### src/rtl/seg_rx_pkg.sv
// Shared constants for the serial 7-segment receiver: frame layout, FSM states,
// segment bit positions and the hex glyph table.
package seg_rx_pkg;

  localparam int unsigned FRAME_LEN = 12;
  localparam int unsigned IDX_BITS  = 4;
  localparam int unsigned SEG_BITS  = FRAME_LEN - IDX_BITS;

  // Receiver FSM states, encoding fixed for compatibility with older benches.
  typedef enum logic [1:0] {
    IDLE     = 2'd0,
    SHIFT    = 2'd1,
    WAIT_LOW = 2'd2
  } state_e;

  // Segment byte layout {dp,g,f,e,d,c,b,a}.
  localparam int unsigned SEG_A  = 0;
  localparam int unsigned SEG_B  = 1;
  localparam int unsigned SEG_C  = 2;
  localparam int unsigned SEG_D  = 3;
  localparam int unsigned SEG_E  = 4;
  localparam int unsigned SEG_F  = 5;
  localparam int unsigned SEG_G  = 6;
  localparam int unsigned SEG_DP = 7;

  // Glyph for hex value v is GLYPH[v], pattern bits [g:a].
  localparam logic [6:0] GLYPH [16] = '{
    7'h3F, 7'h06, 7'h5B, 7'h4F, 7'h66, 7'h6D, 7'h7D, 7'h07,
    7'h7F, 7'h6F, 7'h77, 7'h7C, 7'h39, 7'h5E, 7'h79, 7'h71
  };

endpackage

### src/rtl/seg7_decode.sv
// Combinational 7-segment to hex decoder. The decimal point is ignored; any
// pattern that is not one of the 16 glyphs (including blank) gives ok=0, val=0.
module seg7_decode
  import seg_rx_pkg::*;
(
  input  logic [7:0] i_pattern,
  output logic       o_ok,
  output logic [3:0] o_val
);

  logic [6:0] w_glyph;

  assign w_glyph = i_pattern[SEG_G:SEG_A];

  // Table lookup; glyphs are unique so at most one entry matches.
  always_comb begin
    o_ok  = 1'b0;
    o_val = 4'd0;
    for (int v = 0; v < 16; v++) begin
      if (w_glyph == GLYPH[v]) begin
        o_ok  = 1'b1;
        o_val = 4'(v);
      end
    end
  end

endmodule

### src/rtl/seg_serial_rx.sv
// Receiving end of the serial 7-segment link. Deserializes 12-bit frames
// (4-bit digit index then segment byte, MSB first) into per-digit registers
// and decodes each stored pattern back to a hex value.
module seg_serial_rx
  import seg_rx_pkg::*;
#(
  parameter int unsigned NUM_DIGITS = 4
) (
  input  logic                    CLK,
  input  logic                    RST_X,
  input  logic                    SEG_IN,
  input  logic                    SEG_SEL_IN,
  output logic [8*NUM_DIGITS-1:0] DIGIT_SEG,
  output logic [4*NUM_DIGITS-1:0] DIGIT_VAL,
  output logic [NUM_DIGITS-1:0]   DIGIT_OK,
  output logic                    FRAME_DONE,
  output logic                    FRAME_ERR
);

  state_e                  r_state;
  state_e                  w_state_d;
  logic [3:0]              r_cnt;
  logic [3:0]              w_cnt_d;
  logic [FRAME_LEN-2:0]    r_shift;
  logic [FRAME_LEN-2:0]    w_shift_d;
  logic [8*NUM_DIGITS-1:0] r_seg;
  logic                    r_done;
  logic                    r_err;
  logic                    w_done_d;
  logic                    w_err_d;
  logic                    w_commit;

  logic [FRAME_LEN-1:0]    w_frame;
  logic [IDX_BITS-1:0]     w_idx;
  logic [SEG_BITS-1:0]     w_pat;
  logic                    w_idx_ok;
  logic                    w_last;

  // The full frame only exists combinationally on the edge that samples bit 11.
  assign w_frame  = {r_shift, SEG_IN};
  assign w_idx    = w_frame[FRAME_LEN-1 -: IDX_BITS];
  assign w_pat    = w_frame[SEG_BITS-1:0];
  assign w_idx_ok = 32'(w_idx) < NUM_DIGITS;
  assign w_last   = r_cnt == 4'(FRAME_LEN - 1);

  // Next-state logic for the frame FSM, bit counter and shift register.
  always_comb begin
    w_state_d = r_state;
    w_cnt_d   = r_cnt;
    w_shift_d = r_shift;
    w_done_d  = 1'b0;
    w_err_d   = 1'b0;
    w_commit  = 1'b0;
    unique case (r_state)
      IDLE: begin
        if (SEG_SEL_IN) begin
          w_shift_d = w_frame[FRAME_LEN-2:0];
          w_cnt_d   = 4'd1;
          w_state_d = SHIFT;
        end
      end
      SHIFT: begin
        if (SEG_SEL_IN) begin
          w_shift_d = w_frame[FRAME_LEN-2:0];
          if (w_last) begin
            w_cnt_d   = 4'd0;
            w_state_d = WAIT_LOW;
            w_commit  = w_idx_ok;
            w_done_d  = w_idx_ok;
            w_err_d   = !w_idx_ok;
          end else begin
            w_cnt_d = r_cnt + 4'd1;
          end
        end else begin
          // Short frame: drop the partial data.
          w_err_d   = 1'b1;
          w_cnt_d   = 4'd0;
          w_shift_d = '0;
          w_state_d = IDLE;
        end
      end
      WAIT_LOW: begin
        if (!SEG_SEL_IN) begin
          w_state_d = IDLE;
        end
      end
      default: begin
        w_state_d = IDLE;
        w_cnt_d   = 4'd0;
      end
    endcase
  end

  // FSM, counter, shift register and status pulse registers.
  always_ff @(posedge CLK or negedge RST_X) begin
    if (!RST_X) begin
      r_state <= IDLE;
      r_cnt   <= 4'd0;
      r_shift <= '0;
      r_done  <= 1'b0;
      r_err   <= 1'b0;
    end else begin
      r_state <= w_state_d;
      r_cnt   <= w_cnt_d;
      r_shift <= w_shift_d;
      r_done  <= w_done_d;
      r_err   <= w_err_d;
    end
  end

  // Per-digit segment registers; only the addressed digit is written on commit.
  always_ff @(posedge CLK or negedge RST_X) begin
    if (!RST_X) begin
      r_seg <= '0;
    end else begin
      for (int k = 0; k < int'(NUM_DIGITS); k++) begin
        if (w_commit && (w_idx == 4'(k))) begin
          r_seg[8*k +: 8] <= w_pat;
        end
      end
    end
  end

  // Decode straight from the stored pattern so value and ok track the segment
  // register, including its reset value (blank -> ok=0, val=0).
  for (genvar g = 0; g < int'(NUM_DIGITS); g++) begin : g_dec
    seg7_decode u_dec (
      .i_pattern (r_seg[8*g +: 8]),
      .o_ok      (DIGIT_OK[g]),
      .o_val     (DIGIT_VAL[4*g +: 4])
    );
  end

  assign DIGIT_SEG  = r_seg;
  assign FRAME_DONE = r_done;
  assign FRAME_ERR  = r_err;

endmodule
### config.mk
export PLATFORM = ihp-sg13g2
export DESIGN_NAME = seg_serial_rx
export DESIGN_NICKNAME = d
export VERILOG_FILES = /design/src/rtl/seg_rx_pkg.sv /design/src/rtl/seg7_decode.sv /design/src/rtl/seg_serial_rx.sv
export SDC_FILE = /design/constraint.sdc
export NUM_CORES = 1
export LEC_CHECK = 0
export BUFFER_PORTS_ARGS = -buffer_cell sg13g2_buf_2
export CORE_UTILIZATION = 50
export DETAILED_ROUTE_END_ITERATION = 10
export GPL_TIMING_DRIVEN = 1
export PLACE_DENSITY = 0.73
export SLEW_MARGIN = 20
export SYNTH_ARGS = -nofsm -noshare
export SYNTH_HDL_FRONTEND = slang
export SYNTH_SLANG_ARGS = --single-unit
### constraint.sdc
create_clock -name CLK -period 3.05 [get_ports CLK]
set_clock_uncertainty 0.05 [all_clocks]
set_input_delay 0.61 -clock CLK [delete_from_list [all_inputs] [get_ports CLK]]
set_output_delay 0.61 -clock CLK [all_outputs]
set_load 0.01 [all_outputs]
### ihp-sg13g2_excerpts/config.mk
# From ihp-sg13g2/config.mk (excerpt)
# A value set with ?= is a default, which the design's own settings replace.
export DONT_USE_CELLS += \
sg13g2_lgcp_1 \
sg13g2_sighold \
sg13g2_slgcp_1 \
sg13g2_dfrbp_2
export MIN_ROUTING_LAYER    ?= Metal2
export MAX_ROUTING_LAYER    ?= Metal5
### ihp-sg13g2_excerpts/tech.lef
# From ihp-sg13g2/lef/sg13g2_tech.lef (excerpt)
LAYER Metal2
  TYPE ROUTING ;
  DIRECTION VERTICAL ;
  PITCH 0.48 ;
  WIDTH 0.20 ;
END Metal2
LAYER Metal3
  TYPE ROUTING ;
  DIRECTION HORIZONTAL ;
  PITCH 0.42 ;
  WIDTH 0.20 ;
END Metal3
LAYER Metal4
  TYPE ROUTING ;
  DIRECTION VERTICAL ;
  PITCH 0.48 ;
  WIDTH 0.20 ;
END Metal4
LAYER Metal5
  TYPE ROUTING ;
  DIRECTION HORIZONTAL ;
  PITCH 0.42 ;
  WIDTH 0.20 ;
END Metal5
# From ihp-sg13g2/lef/sg13g2_stdcell.lef (excerpt)
SITE CoreSite
  CLASS CORE ;
  SIZE 0.48 BY 3.78 ;
END CoreSite
### ihp-sg13g2_excerpts/setRC.tcl
# From ihp-sg13g2/setRC.tcl (excerpt)
# kohm/um and pF/um, for estimates until the routed wires are extracted.
set_layer_rc -layer Metal2 -resistance 2.53519E-03 -capacitance 1.69121E-04
set_layer_rc -layer Metal3 -resistance 1.54329E-03 -capacitance 1.82832E-04
set_layer_rc -layer Metal4 -resistance 6.31424E-04 -capacitance 1.66454E-04
set_layer_rc -layer Metal5 -resistance 6.84051E-04 -capacitance 8.57431E-05
set_wire_rc -signal -resistance 2.07259E-03 -capacitance 1.73072E-04
set_wire_rc -clock -resistance 2.48603E-03 -capacitance 1.44812E-04
### ihp-sg13g2_excerpts/cells.lib
/* Excerpt of the cell library that the flow read, with its values unchanged. Cells: for some kinds
   of gate, the type with the most total area after synthesis of run 1. It also covers part of the
   worst setup path after synthesis of run 1. Some of that path's arcs have their delay table, with
   only the index points near the path's slews and loads. Where several tables fit an arc's edges,
   the slowest sets its delay; tables that set no delay on this path are left out. Everything else
   is left out. */
/* ihp-sg13g2/lib/sg13g2_stdcell_typ_1p20V_25C.lib */
library (sg13g2_stdcell_typ_1p20V_25C) {
  delay_model : table_lookup;
  capacitive_load_unit (1,pf);
  leakage_power_unit : "1pW";
  time_unit : "1ns";
  voltage_unit : "1V";
  nom_temperature : 25;
  nom_voltage : 1.2;
  operating_conditions (sg13g2_stdcell_typ_1p20V_25C) {
    process : 1;
    temperature : 25;
    voltage : 1.2;
  }
  lu_table_template (TIMING_DELAY_7x7ds1) {
    variable_1 : input_net_transition;
    variable_2 : total_output_net_capacitance;
  }
  cell (sg13g2_a22oi_1) {
    area : 10.8486;
    cell_leakage_power : 138.865;
    pin (Y) {
      direction : "output";
      function : "!((A1*A2)+(B1*B2))";
      max_capacitance : 0.3;
    }
    pin (A1) {
      direction : "input";
      capacitance : 0.00310361;
    }
    pin (A2) {
      direction : "input";
      capacitance : 0.00309569;
    }
    pin (B1) {
      direction : "input";
      capacitance : 0.00303787;
    }
    pin (B2) {
      direction : "input";
      capacitance : 0.00301539;
    }
  }
  cell (sg13g2_and3_1) {
    area : 12.7008;
    pin (X) {
      direction : "output";
      function : "(A*B*C)";
      max_capacitance : 0.3;
      timing () {
        related_pin : "A";
        timing_sense : positive_unate;
        timing_type : combinational;
        cell_rise (TIMING_DELAY_7x7ds1) {
          index_1 ("0.0966, 0.174");
          index_2 ("0.001, 0.0234");
          values ( \
            "0.1217, 0.197818", \
            "0.144849, 0.222502" \
          );
        }
      }
    }
    pin (A) {
      direction : "input";
      capacitance : 0.00253572;
    }
    pin (B) {
      direction : "input";
      capacitance : 0.00251441;
    }
    pin (C) {
      direction : "input";
      capacitance : 0.00252248;
    }
  }
  cell (sg13g2_buf_1) {
    area : 7.2576;
    cell_leakage_power : 110.317;
    pin (X) {
      direction : "output";
      function : "A";
      max_capacitance : 0.3;
      timing () {
        related_pin : "A";
        timing_sense : positive_unate;
        timing_type : combinational;
        cell_rise (TIMING_DELAY_7x7ds1) {
          index_1 ("0.0186, 0.0966, 0.174");
          index_2 ("0.001, 0.0234, 0.039");
          values ( \
            "0.0497009, 0.115315, 0.158891", \
            "0.0829743, 0.149228, 0.192875", \
            "0.103788, 0.170779, 0.214343" \
          );
        }
      }
    }
    pin (A) {
      direction : "input";
      capacitance : 0.00226339;
    }
  }
  cell (sg13g2_dfrbpq_1) {
    area : 48.9888;
    cell_leakage_power : 510.516;
    pin (Q) {
      direction : "output";
      function : "IQ";
      max_capacitance : 0.3;
      timing () {
        related_pin : "CLK";
        timing_sense : non_unate;
        timing_type : rising_edge;
        cell_rise (TIMING_DELAY_7x7ds1) {
          index_1 ("0.0186, 0.0966, 0.174");
          index_2 ("0.001, 0.0234, 0.039");
          values ( \
            "0.156312, 0.221556, 0.264872", \
            "0.193883, 0.259702, 0.303134", \
            "0.219552, 0.28525, 0.328671" \
          );
        }
      }
    }
    pin (CLK) {
      direction : "input";
      capacitance : 0.00276968;
    }
    pin (D) {
      direction : "input";
      capacitance : 0.00141962;
    }
    pin (RESET_B) {
      direction : "input";
      capacitance : 0.00508666;
    }
    ff (IQ,IQN) {
      clear : "RESET_B'";
      clocked_on : "CLK";
      next_state : "D";
    }
  }
  cell (sg13g2_mux2_1) {
    area : 18.144;
    cell_leakage_power : 246.339;
    pin (X) {
      direction : "output";
      function : "(!S*A0)+(S*A1)";
      max_capacitance : 0.3;
    }
    pin (A0) {
      direction : "input";
      capacitance : 0.00278055;
    }
    pin (A1) {
      direction : "input";
      capacitance : 0.00288461;
    }
    pin (S) {
      direction : "input";
      capacitance : 0.00505031;
    }
  }
  cell (sg13g2_o21ai_1) {
    area : 9.072;
    cell_leakage_power : 126.64;
    pin (Y) {
      direction : "output";
      function : "!((A1+A2)*B1)";
      max_capacitance : 0.3;
      timing () {
        related_pin : "B1";
        timing_sense : negative_unate;
        timing_type : combinational;
        when : "(!A1 * A2)";
        cell_rise (TIMING_DELAY_7x7ds1) {
          index_1 ("0.0186, 0.0966");
          index_2 ("0.001, 0.0234, 0.039");
          values ( \
            "0.0262113, 0.103863, 0.156151", \
            "0.049992, 0.147256, 0.200681" \
          );
        }
      }
    }
    pin (A1) {
      direction : "input";
      capacitance : 0.00337155;
    }
    pin (A2) {
      direction : "input";
      capacitance : 0.0033406;
    }
    pin (B1) {
      direction : "input";
      capacitance : 0.00320963;
    }
  }
  cell (sg13g2_or4_1) {
    area : 14.5152;
    pin (X) {
      direction : "output";
      function : "(A+B+C+D)";
      max_capacitance : 0.3;
      timing () {
        related_pin : "B";
        timing_sense : positive_unate;
        timing_type : combinational;
        cell_rise (TIMING_DELAY_7x7ds1) {
          index_1 ("0.0966, 0.174");
          index_2 ("0.001, 0.0234, 0.039");
          values ( \
            "0.108124, 0.176745, 0.220636", \
            "0.13646, 0.206272, 0.250108" \
          );
        }
      }
    }
    pin (A) {
      direction : "input";
      capacitance : 0.00258785;
    }
    pin (B) {
      direction : "input";
      capacitance : 0.00249715;
    }
    pin (C) {
      direction : "input";
      capacitance : 0.00246439;
    }
    pin (D) {
      direction : "input";
      capacitance : 0.00238229;
    }
  }
}
After elaboration in Yosys (flattened, before gate mapping) --
Cells that the tools add are included.
Cells by class: $add $sub $neg 1, $mul 0, div/mod/pow operators 0, $lt $le $gt $ge 1, equal/unequal tests 73, shifts and indexed selects 0, muxes and demuxes 142, bitwise logic cells 1, reduce and logical (&&, ||, !) cells 11
Operators with widths (count):
- 7-bit == test, second input constant | 48
- 4-bit 2-to-1 mux | 35
- 1-bit 2-to-1 mux | 74
- 7-bit by 3-bit == test with 1-bit output, second input constant | 8
- 7-bit by 6-bit == test with 1-bit output, second input constant | 8
- 3-bit 2-to-1 mux | 16
- 2-bit 2-to-1 mux | 12
- 11-bit 2-to-1 mux | 2
- 11-bit case mux with 2 select lines | 1
- 4-bit case mux with 3 select lines | 1
- 4-bit by 2-bit == test with 1-bit output, second input constant | 2
- 2-bit case mux with 3 select lines | 1
- 4-bit by 1-bit adder with 4-bit output, second input constant | 1
- 4-bit by 1-bit == test with 1-bit output, second input constant | 1
- 4-bit == test, second input constant | 1
- 1-bit logical AND | 4
- 4-bit zero test | 1
- 4-bit by 3-bit less-than comparator with 1-bit output, second input constant | 1
- 2-bit != test, second input constant | 2
- 2-bit AND reduction | 2
- 3-bit != test, second input constant | 1
- 3-bit AND reduction | 1
- 2-bit by 1-bit == test with 1-bit output, second input constant | 1
- 2-bit == test, second input constant | 1
- 4 further kinds | 4
Word-level totals: register bits 51, latch bits 0, RAM bits 0, memory bits (read-only) 0, input port bits 4, output and inout port bits 54, word-level logic and storage cells 238, memories kept 0

Logic depth before layout (Yosys ltp) --
Gate-level depths: netlist of run 1.
depth after elaboration 17, gate-level depth with buffers 7, gate-level depth less buffers 5

Hierarchy --
Synthesis of run 1 repeated with hierarchy kept, for this count alone.
Second synthesis, totals: cell total of the unflattened synthesis 382, area total of the unflattened synthesis 6447.7 um^2
Modules (own cells, without submodules):
- seg_serial_rx | instances 1, cells each 150, area an instance 3726.4 um^2, sequential area each 2498.4 um^2
- seg7_decode | instances 4, cells each 58, area an instance 680.3 um^2, sequential area each 0.0 um^2

Least setup slack after synthesis of run 1 --
OpenSTA, ideal clock, no wires.
kind reg2out, start reg r_seg[28], in the netlist DIGIT_SEG[28], end out DIGIT_OK[3], data arrival time 0.991 ns, data required time 2.390 ns, setup slack 1.399 ns, stages on the path, launching flop included 8, path buffers 2, cells stage by stage dfrbpq_1 -> buf_1 -> and3_1 -> nor2b_1 -> a21oi_1 -> o21ai_1 -> or4_1 -> buf_1
On the way: longest elaborated chain between the ends 17, elaborated cells on any way between the ends 32, classes of those cells 16 x eq/ne; 16 x mux
Ends and longest elaborated chain:
- from (decl) | line seg_serial_rx.sv:26 | logic [8*NUM_DIGITS-1:0] r_seg;
- from (signal, indexed assignment) | line seg_serial_rx.sv:118 | r_seg[8*k +: 8] <= w_pat;
- 7-bit by 6-bit == test with 1-bit output | line seg7_decode.sv:20 | if (w_glyph == GLYPH[v]) begin
- 1-bit 2-to-1 mux (15 in a row) | line seg7_decode.sv:20
- 1-bit 2-to-1 mux (*) | line seg7_decode.sv:20
- to (decl) | line seg_serial_rx.sv:15 | output logic [NUM_DIGITS-1:0] DIGIT_OK,
Every way passes the cells marked *; elsewhere a longest branch is shown, timed or not.

Worst setup path after layout of run 1 --
start reg r_seg[11], in the netlist DIGIT_SEG[11], end out DIGIT_OK[1]
Same word-level chain as after synthesis.

Cells and area after synthesis of run 1, for the excerpt's cell types --
Cells by type:
- dfrbpq_1 | count 51, area of all instances 2498.4 um^2
- mux2_1 | count 32, area of all instances 580.6 um^2
- o21ai_1 | count 31, area of all instances 281.2 um^2
- a22oi_1 | count 24, area of all instances 260.4 um^2
- buf_1 | count 28, area of all instances 203.2 um^2
- and3_1 | count 4, area of all instances 50.8 um^2
- or4_1 | count 2, area of all instances 29.0 um^2
- types not in the excerpt (27) | count 204, area of all instances 1892.4 um^2
- total | count 376, area of all instances 5796.1 um^2

Slew, load and delay along the worst setup path after synthesis of run 1 --
OpenSTA, ideal clock, no wires.
Launch: kind reg2out, clock arrival at the launching flip-flop 0.0000 ns
Arcs:
- dfrbpq_1 | arc CLK->Q, transitions rise->rise, input slew 0.0000 ns, load capacitance 0.0148 pF, arc delay 0.1873 ns, arrival at the output 0.1873 ns
- buf_1 | arc A->X, transitions rise->rise, input slew 0.0699 ns, load capacitance 0.0312 pF, arc delay 0.1593 ns, arrival at the output 0.3467 ns
- and3_1 | arc A->X, transitions rise->rise, input slew 0.1351 ns, load capacitance 0.0055 pF, arc delay 0.1486 ns, arrival at the output 0.4952 ns
- nor2b_1 | arc B_N->Y, transitions rise->rise, input slew 0.0442 ns, load capacitance 0.0060 pF, arc delay 0.1121 ns, arrival at the output 0.6073 ns
- a21oi_1 | arc A1->Y, transitions rise->fall, input slew 0.0710 ns, load capacitance 0.0060 pF, arc delay 0.0823 ns, arrival at the output 0.6896 ns
- o21ai_1 | arc B1->Y, transitions fall->rise, input slew 0.0631 ns, load capacitance 0.0125 pF, arc delay 0.0855 ns, arrival at the output 0.7751 ns
- or4_1 | arc B->X, transitions rise->rise, input slew 0.1629 ns, load capacitance 0.0023 pF, arc delay 0.1364 ns, arrival at the output 0.9115 ns
- buf_1 | arc A->X, transitions rise->rise, input slew 0.0270 ns, load capacitance 0.0100 pF, arc delay 0.0797 ns, arrival at the output 0.9912 ns
End of the path: data arrival time 0.9912 ns, data required time 2.3900 ns, setup slack 1.3988 ns

==> flow_metrics.py, run 1 <==
metrics = {
    "route": {
        "detail_route.wirelength_mm": 10.9,
        "drt_iter0_markers": 189,
        "avgViaCountPerCell": 6.42,
        "vias": 2929,
        "wl_metal3_mm": 4.78,
        "first_pass_iters": 4,
        "drc_errors": 0,
        "wl_metal4_um": 410,
        "drt-metal2-wl_mm": 5.70,
        "wl_per_cell_um": 23.9,
        "routed.top_layer": "Metal4",
        "ant_nets": 0,
    },
    "synth": {
        "synth_cell_types": 34,
        "yosys_warnings": 1,
        "syn_area_um2": 5800,
        "synth-seq-cells": 51,
        "post-synth-top-area-cell": "dfrbpq_1",
        "syn-mean-instance-area_um2": 15.4,
        "synth_fp_nets": 380,
        "synth_area_leaders": "dfrbpq_1 (43%), mux2_1 (10%), o21ai_1 (4.9%), a22oi_1 (4.5%), buf_1 (3.5%)",
        "synthCells": 376,
        "yosysSeqAreaShare_pct": 43.1,
        "yosysTopAreaCellShare_pct": 43.1,
    },
    "finish": {
        "layout_common_cells": "buf_2 (57), dfrbpq_1 (51), buf_1 (40)",
        "antenna_cells": 0,
        "final_common_cell": "buf_2",
        "final_net_count": 457,
        "layout-drive-gt1-share_pct": 16.2,
        "num-fill-cells": 630,
        "area_growth_pct": 12.4,
    },
    "placed_design": {
        "dp_hpwl_mm": 8.25,
        "place_congestion": 0.487,
        "port-buffer-count": 57,
    },
    "power": {
        "pwr-share-seq_pct": 76.0,
        "leakagePower_nw": 330,
        "pwr-share-clk_pct": 21.3,
        "powerDensity_nw_per_um2": 186,
        "p_switching_mw": 0.177,
        "p_comb_share_pct": 2.6,
        "switching_share_pct": 14.5,
        "irDropWorstVdd_v": 0.00612,
        "p_total_mw": 1.21,
        "p_int_mw": 1.04,
    },
    "setup_path": {
        "r2r-end": "DIGIT_SEG[21]",
        "cp_slowest_stage_delay_ns": 0.19,
        "cpMaxStageDelayCell": "dfrbpq_1",
        "arrival_ns": 1.40,
        "worst-setup-path-type": "reg2out",
        "worstPathMaxFanout": 8,
        "reg2reg_slack_ns": 1.59,
        "reg2regPathDepth": 4,
        "critPathLaunchType": "flip-flop",
        "end_kind": "primary output",
        "required_ns": 2.39,
        "path_common_cell": "buf_1",
        "rr_startpoint": "r_cnt[0]",
        "startpoint": "DIGIT_SEG[11]",
        "worstPathCellList": "buf_1 > buf_1 > nand2b_1 > o21ai_1 > a21o_1 > nand3_1 > nand4_1 > buf_2",
    },
    "die": {
        "die_h_um": 143,
        "die_width_um": 143,
        "start_util_pct": 51.2,
        "num_rows": 28,
        "ios": 58,
        "die_area_um2": 20400,
        "core_um2": 11300,
        "num_tap_cells": 0,
    },
    "timing": {
        "setup_viol": 0,
        "slew_headroom_pct": 81.0,
        "finalCriticalPeriod_ns": 2.06,
        "rsz0062_at_grt": "false",
        "slew_viol_final": 0,
        "tightestPinTransition_ns": 0.477,
        "period_share_pct": 67.7,
        "drv_fanout": 0,
        "fmax_mhz": 485,
        "hold_viol": 0,
        "fin_setup_tns_ns": 0,
    },
    "clock_network": {
        "cts_resized": 0,
        "cts.clk_slew.worst_paths_ns": 0.05,
        "hold_buffers": 0,
        "cts_tree": "done",
        "cts.sinks": 51,
        "insertion_delay_ns": 0.24,
        "postCtsSetupBuffers": 0,
        "cts_made_buffers": 9,
        "clock_path_buffers": 2,
        "clock-root-buffer": "buf_4",
        "cts-htree-levels": 3,
    },
    "global_routing": {
        "grt_first_pass_wirelength_mm": 17.8,
        "grt-ovfl-total": 0,
        "first_global_vias": 2880,
        "antenna_found_initial": 0,
        "grt_max_degree": 9,
        "grt_usage_pct": 7.47,
    },
    "run_status": {
        "status": "completed",
    },
    "run": {
        "max_cap_violations": 0,
    },
    "min_path": {
        "whs_path_depth": 2,
        "holdPathEnd": "r_shift[10]",
        "hp-start": "r_shift[10]",
        "hold_class": "reg2reg",
    },
}
[worst max-delay path: cells and delay by family, from the launching register on]
kind / cells / cell delay [ns]
flops: 1 / 0.19
compound gates: 2 / 0.23
simple gates: 3 / 0.32
buf+inv: 3 / 0.44
[worst max-delay path by stage]
stage / endpoint / cells after the start
6_report: DIGIT_OK[1] / 8
5_1_grt: DIGIT_OK[1] / 8
4_1_cts: DIGIT_OK[1] / 8
3_5_place_dp: DIGIT_SEG[21] / 5
3_3_place_gp: DIGIT_SEG[16] / 5
2_1_floorplan: DIGIT_OK[3] / 7
[per-layer routing]
layer	track usage (%)	up-vias
Metal1	-	1521
Metal2	19.4	1322
Metal3	11.3	86
Metal4	0.0918	0
Metal5	0	-
[flip-flops by register name, indices dropped and copies added (netlist names)]
name / cells
FRAME_ERR: 1
DIGIT_SEG: 32
FRAME_DONE: 1
r_cnt: 4
r_state: 2
r_shift: 11
[per-stage QoR]
step / util, % / cells / hold WS (ns) / setup WS [ns] / cell area, µm²
after floorplan: - / 376 / 0.227 / 1.40 / 5800
after global placement: 56.1 / 442 / 0.247 / 1.26 / 6360
after detailed placement: 56.1 / 442 / 0.247 / 1.19 / 6360
after CTS: 57.5 / 456 / 0.263 / 0.987 / 6520
after global routing: 57.5 / 456 / 0.286 / 0.830 / 6520
final: 57.5 / 456 / 0.260 / 0.986 / 6520
[final cells by class]
| type | count | area [µm²] | share of cell area (%) |
|---|---|---|---|
| clock inverter | 5 | 27.2 | 0.418 |
| timing repair buffer | 97 | 807 | 12.4 |
| sequential | 51 | 2500 | 38.3 |
| inverter | 24 | 131 | 2.00 |
| multi-input combinational | 270 | 2920 | 44.8 |
| clock buffer | 9 | 131 | 2.00 |
[power by group through the flow]
stage               clock network, mW  registers, mW  logic (mW)
finish                          0.259          0.923      0.0321
CTS                             0.264          0.923      0.0323
global placement                    0          0.936      0.0311
global route                    0.288          0.923      0.0360
detailed placement                  0          0.936      0.0323
floorplan                           0          0.933      0.0149
[cell usage after synthesis]
cell type / instances
nand2b_2: 2
nor2b_1: 20
buf_2: 2
nand2b_1: 11
dfrbpq_1: 51
nand2_2: 1
nor2_1: 17
mux2_2: 1
or2_2: 1
inv_1: 24
buf_8: 1
nor2b_2: 2
o21ai_1: 31
a221oi_1: 1
xor2_1: 2
and3_1: 4
nand4_1: 4
nand3_1: 21
nand3b_1: 9
xnor2_1: 3
nor4_2: 1
and4_1: 2
a21o_1: 4
or3_1: 5
buf_1: 28
or4_1: 2
a21oi_1: 22
mux2_1: 32
and2_1: 6
nand2_1: 15
a22oi_1: 24
or2_1: 7
nor3_1: 14
nor4_1: 6
[cell families (layout without fill, tap and decap cells)]
kind of cell	count (synthesis)	in the layout	share of synthesized area [%]
AOI/OAI and AO/OA	82	82	13.9
and+or+nand+nor	150	150	24.9
muxes	33	33	10.4
DFF	51	51	43.1
xor gates and xnor gates	5	5	1.25
buffers and inverters	55	135	6.48
No activity file was read; power rests on OpenSTA's default activity.
==> inputs of run 2 (changes only) <==
Clock period 3.05 ns to 2 ns, I/O delays scaled along.
==> run 2 against run 1 <==
Effect of this change:
- sequential share of layout area is 0.19 points lower
- die area unchanged
- cell count is 0.88% higher
- worst hold slack lost 0.0011 ns
- clock-buffer cell count is the same
- via count rose by 0.34%
- critical path type unchanged
- critical endpoint is now DIGIT_OK[3]
- highest routed layer unchanged
==> flow_metrics.py, run 2 (synthesis gave the netlist of run 1 again) <==
metrics = {
    "setup_path": {
        "worstPathCellList": "nand2_1 > nor4_1 > o21ai_1 > o21ai_1 > or4_1 > buf_2",
        "required_ns": 1.55,
        "arrival_ns": 1.30,
        "end_kind": "primary output",
        "path_common_cell": "o21ai_1",
        "worst-setup-path-type": "reg2out",
        "worstPathMaxFanout": 6,
        "cpMaxStageDelayCell": "nor4_1",
        "cp_slowest_stage_delay_ns": 0.29,
        "critPathLaunchType": "flip-flop",
    },
    "clock_network": {
        "cts.sinks": 51,
        "insertion_delay_ns": 0.23,
        "cts.clk_slew.worst_paths_ns": 0.05,
        "clock-root-buffer": "buf_4",
        "cts-htree-levels": 3,
        "cts_tree": "done",
        "hold_buffers": 0,
        "postCtsSetupBuffers": 0,
        "clock_path_buffers": 2,
        "cts_resized": 0,
        "cts_made_buffers": 9,
    },
    "timing": {
        "slew_headroom_pct": 88.2,
        "fmax_mhz": 570,
        "drv_fanout": 0,
        "slew_viol_final": 0,
        "rsz0062_at_grt": "false",
        "setup_viol": 0,
        "whs_ns": 0.259,
        "finalCriticalPeriod_ns": 1.75,
        "hold_viol": 0,
        "period_share_pct": 87.7,
        "tightestPinTransition_ns": 0.297,
        "fin_setup_tns_ns": 0,
    },
    "die": {
        "start_util_pct": 51.2,
        "num_tap_cells": 0,
        "die_width_um": 143,
        "num_rows": 28,
        "core_um2": 11300,
        "die_h_um": 143,
        "ios": 58,
        "die_area_um2": 20400,
    },
    "power": {
        "p_switching_mw": 0.260,
        "p_int_mw": 1.58,
        "p_comb_share_pct": 2.7,
        "pwr-share-clk_pct": 20.9,
        "pwr-share-seq_pct": 76.4,
        "irDropWorstVdd_v": 0.00324,
        "p_total_mw": 1.84,
        "switching_share_pct": 14.1,
        "leakagePower_nw": 327,
        "powerDensity_nw_per_um2": 282,
    },
    "global_routing": {
        "grt_usage_pct": 7.43,
        "grt_max_degree": 9,
        "grt_first_pass_wirelength_mm": 17.8,
        "first_global_vias": 2939,
        "antenna_found_initial": 0,
        "grt-ovfl-total": 0,
    },
    "run": {
        "max_cap_violations": 0,
    },
    "placed_design": {
        "dp_hpwl_mm": 8.40,
        "place_congestion": 0.488,
        "port-buffer-count": 57,
    },
    "route": {
        "avgViaCountPerCell": 6.39,
        "vias": 2939,
        "wl_per_cell_um": 23.7,
        "first_pass_iters": 4,
        "drc_errors": 0,
        "ant_nets": 0,
        "drt_iter0_markers": 245,
        "detail_route.wirelength_mm": 10.9,
    },
    "finish": {
        "fin_util_pct": 57.8,
        "area_growth_pct": 13.0,
        "num-fill-cells": 637,
        "layout_common_cells": "buf_2 (59), dfrbpq_1 (51), buf_1 (42)",
        "layout-drive-gt1-share_pct": 16.5,
        "largest_reg_flops": 32,
        "final_common_cell": "buf_2",
        "final_net_count": 461,
        "antenna_cells": 0,
    },
    "run_status": {
        "status": "completed",
    },
    "min_path": {
        "hold_class": "reg2reg",
    },
}
[run 2: final cells by class]
type                            instances  area, µm²  share of cell area (%)
Multi-Input combinational cell        270       2920                    44.6
Clock inverter                          5       27.2                   0.416
Timing Repair Buffer                  101        840                    12.8
Clock buffer                            9        131                    1.99
Sequential cell                        51       2500                    38.1
Inverter                               24        131                    1.99
[run 2: path summary, 6_finish.rpt]
| kind | cells past startpoint | slack [ns] | end | start |
|---|---|---|---|---|
| min in group asynchronous | 1 | 0.33 | r_shift[10] | RST_X |
| max reg2reg | 5 | 0.57 | DIGIT_SEG[0] | r_state[0] |
| max | 6 | 0.25 | DIGIT_OK[3] | DIGIT_SEG[25] |
| max in group asynchronous | 3 | 1.10 | DIGIT_SEG[24] | RST_X |
| min | 2 | 0.26 | r_shift[10] | r_shift[10] |
| min reg2reg | 2 | 0.26 | r_shift[10] | r_shift[10] |
[run 2: metrics by stage]
step / worst slack (ns) / area [µm²] / std cells
final: 0.246 / 6550 / 460
after global routing: 0.0855 / 6550 / 460
after CTS: 0.244 / 6550 / 460
after detailed placement: 0.431 / 6390 / 446
after global placement: 0.481 / 6390 / 446
after floorplan: 0.559 / 5800 / 376
[run 2: layer usage]
metal | routed length, µm | vias up | global-route usage (%)
Metal5 | 0 | - | 0
Metal4 | 291 | 0 | 0.230
Metal3 | 4790 | 74 | 11.2
Metal2 | 5800 | 1344 | 19.2
Metal1 | - | 1521 | -
[run 2: power by group through the flow]
stage | Clock [mW] | Sequential (mW) | Combinational, mW
finish | 0.385 | 1.41 | 0.0502
global route | 0.426 | 1.41 | 0.0559
CTS | 0.395 | 1.41 | 0.0503
detailed placement | 0 | 1.43 | 0.0502
global placement | 0 | 1.43 | 0.0481
floorplan | 0 | 1.42 | 0.0227
[run 2: worst max-delay path, delay by kind of cell (launching register included)]
| kind | cells | cell delay, ns |
|---|---|---|
| and+or+nand+nor | 3 | 0.56 |
| DFF | 1 | 0.24 |
| AOI/OAI and AO/OA | 2 | 0.21 |
| buffers and inverters | 1 | 0.08 |
==> inputs of run 3 (changes only) <==
Clock period 2 ns to 1.8 ns, I/O delays scaled along.
==> run 3 against run 2 <==
Effect of this change:
- register-to-register slack got worse by 0.17 ns
- critical path depth is the same
- largest cell class unchanged
- wire length increased by 2.3%
- global-route usage increased by 0.13 points
- flip-flop and latch count is the same
- clock power up 10%
- cell count is the same
- critical path type unchanged
- die area did not move
- worst hold slack got worse by 0.00071 ns
- setup slack worse by 0.15 ns
- power increased by 11%
- critical endpoint unchanged
==> flow_metrics.py, run 3 (synthesis gave the netlist of run 1 again) <==
metrics = {
    "run_status": {
        "status": "completed",
    },
    "power": {
        "powerDensity_nw_per_um2": 311,
        "p_int_mw": 1.76,
        "switching_share_pct": 14.0,
        "pwr-share-seq_pct": 76.6,
        "leakagePower_nw": 330,
        "p_comb_share_pct": 2.7,
        "irDropWorstVdd_v": 0.00253,
        "pwr-share-clk_pct": 20.8,
        "p_switching_mw": 0.286,
    },
    "route": {
        "vias": 2945,
        "wl_metal4_um": 466,
        "avgViaCountPerCell": 6.40,
        "drt-metal2-wl_mm": 5.83,
        "first_pass_iters": 4,
        "drt_iter0_markers": 231,
        "routed.top_layer": "Metal5",
        "wl_per_cell_um": 24.2,
        "drc_errors": 0,
        "wl_metal3_mm": 4.80,
        "ant_nets": 0,
        "detail_route.wirelength_mm": 11.1,
    },
    "placed_design": {
        "place_congestion": 0.478,
        "dp_hpwl_mm": 8.45,
        "dpl-instance-area_um2": 6390,
        "port-buffer-count": 57,
    },
    "finish": {
        "postLayoutCellArea_um2": 6570,
        "largest_reg_flops": 32,
        "antenna_cells": 0,
        "layout-drive-gt1-share_pct": 18.5,
        "final_net_count": 461,
        "area_growth_pct": 13.4,
        "layout_common_cells": "buf_2 (64), dfrbpq_1 (49), buf_1 (37)",
        "fin_util_pct": 58.0,
        "final_common_cell": "buf_2",
    },
    "timing": {
        "hold_viol": 0,
        "fin_setup_tns_ns": 0,
        "whs_ns": 0.258,
        "period_share_pct": 94.6,
        "finalCriticalPeriod_ns": 1.70,
        "fmax_mhz": 587,
        "slew_viol_final": 0,
        "slew_headroom_pct": 85.8,
        "rsz0062_at_grt": "true",
        "setup_viol": 0,
        "drv_fanout": 0,
        "tightestPinTransition_ns": 0.357,
    },
    "global_routing": {
        "grt-ovfl-total": 0,
        "grt_max_degree": 9,
        "antenna_found_initial": 0,
        "grt_first_pass_wirelength_mm": 17.9,
        "grt_usage_pct": 7.56,
        "first_global_vias": 2899,
    },
    "clock_network": {
        "cts-htree-levels": 3,
        "insertion_delay_ns": 0.23,
        "clock_path_buffers": 2,
        "cts_tree": "done",
        "cts.sinks": 51,
        "cts_made_buffers": 9,
        "clock-root-buffer": "buf_4",
        "cts.clk_slew.worst_paths_ns": 0.05,
    },
    "die": {
        "ios": 58,
        "die_area_um2": 20400,
        "die_width_um": 143,
        "start_util_pct": 51.2,
        "num_rows": 28,
        "core_um2": 11300,
        "num_tap_cells": 0,
        "die_h_um": 143,
    },
    "setup_path": {
        "worstPathMaxFanout": 5,
        "critPathLaunchType": "flip-flop",
        "worst-setup-path-type": "reg2out",
        "arrival_ns": 1.29,
        "required_ns": 1.39,
        "end_kind": "primary output",
    },
    "min_path": {
        "hold_class": "in2reg",
    },
    "run": {
        "max_cap_violations": 0,
    },
}
run 3: cell count changes in the layout (fill, tap and decap cells not counted):
cell	delta
buf_1	-5
buf_2	+5
dfrbpq_1	-2
dfrbpq_2	+2
nand2_1	-1
nand2_2	+1
nor3_1	-1
nor3_2	+1
run 3: worst max-delay path, stage by stage, from the launching register on:
cell	delay, ns
dfrbpq_1	0.22
or2_1	0.14
nor4_1	0.28
o21ai_1	0.15
o21ai_1	0.07
or4_1	0.12
buf_2	0.08
run 3: timing repair:
item                                   4_1_cts  5_1_grt
setup endpoints to repair                    0        8
setup buffers                                0        0
gates resized for setup                      0        9
endpoints found under the hold margin        0        0
hold buffers                                 0        0
run 3: area by class of cell:
| class | count | area, µm² |
|---|---|---|
| fill | 615 | 4760 |
| inverter | 24 | 131 |
| clock buffer | 9 | 131 |
| sequential | 51 | 2500 |
| timing repair buffer | 101 | 849 |
| multi-input combinational | 270 | 2930 |
| clock inverter | 5 | 27.2 |
run 3: per-layer routing:
metal   vias up  GRT usage [%]
Metal1     1524              -
Metal2     1342           18.9
Metal3       75           12.0
Metal4        4          0.138
Metal5        -              0
run 3: power groups by stage:
stage               Combinational [mW]  Clock [mW]  Sequential (mW)
floorplan                       0.0252           0             1.58
global placement                0.0527           0             1.59
detailed placement              0.0548           0             1.59
CTS                             0.0551       0.440             1.57
global route                    0.0616       0.479             1.57
finish                          0.0548       0.425             1.57
run 3: per-stage QoR:
stage                     setup slack (ns)  power [mW]  cells
after CTS                           0.0715        2.06    460
after global placement               0.326        1.64    446
after floorplan                      0.399        1.61    376
after detailed placement             0.260        1.64    446
final                               0.0970        2.05    460
after global routing               -0.0417        2.11    460
run 3: final timing paths:
kind | from | slack, ns | cells after the start | to
max in group asynchronous | RST_X | 0.88 | 3 | DIGIT_SEG[12]
setup reg to reg | r_state[1] | 0.40 | 5 | DIGIT_SEG[3]
setup / recovery | DIGIT_SEG[28] | 0.1 | 6 | DIGIT_OK[3]
hold reg to reg | DIGIT_SEG[15] | 0.27 | 1 | DIGIT_SEG[15]
hold / removal | SEG_SEL_IN | 0.26 | 2 | r_state[1]
min in group asynchronous | RST_X | 0.29 | 1 | FRAME_DONE
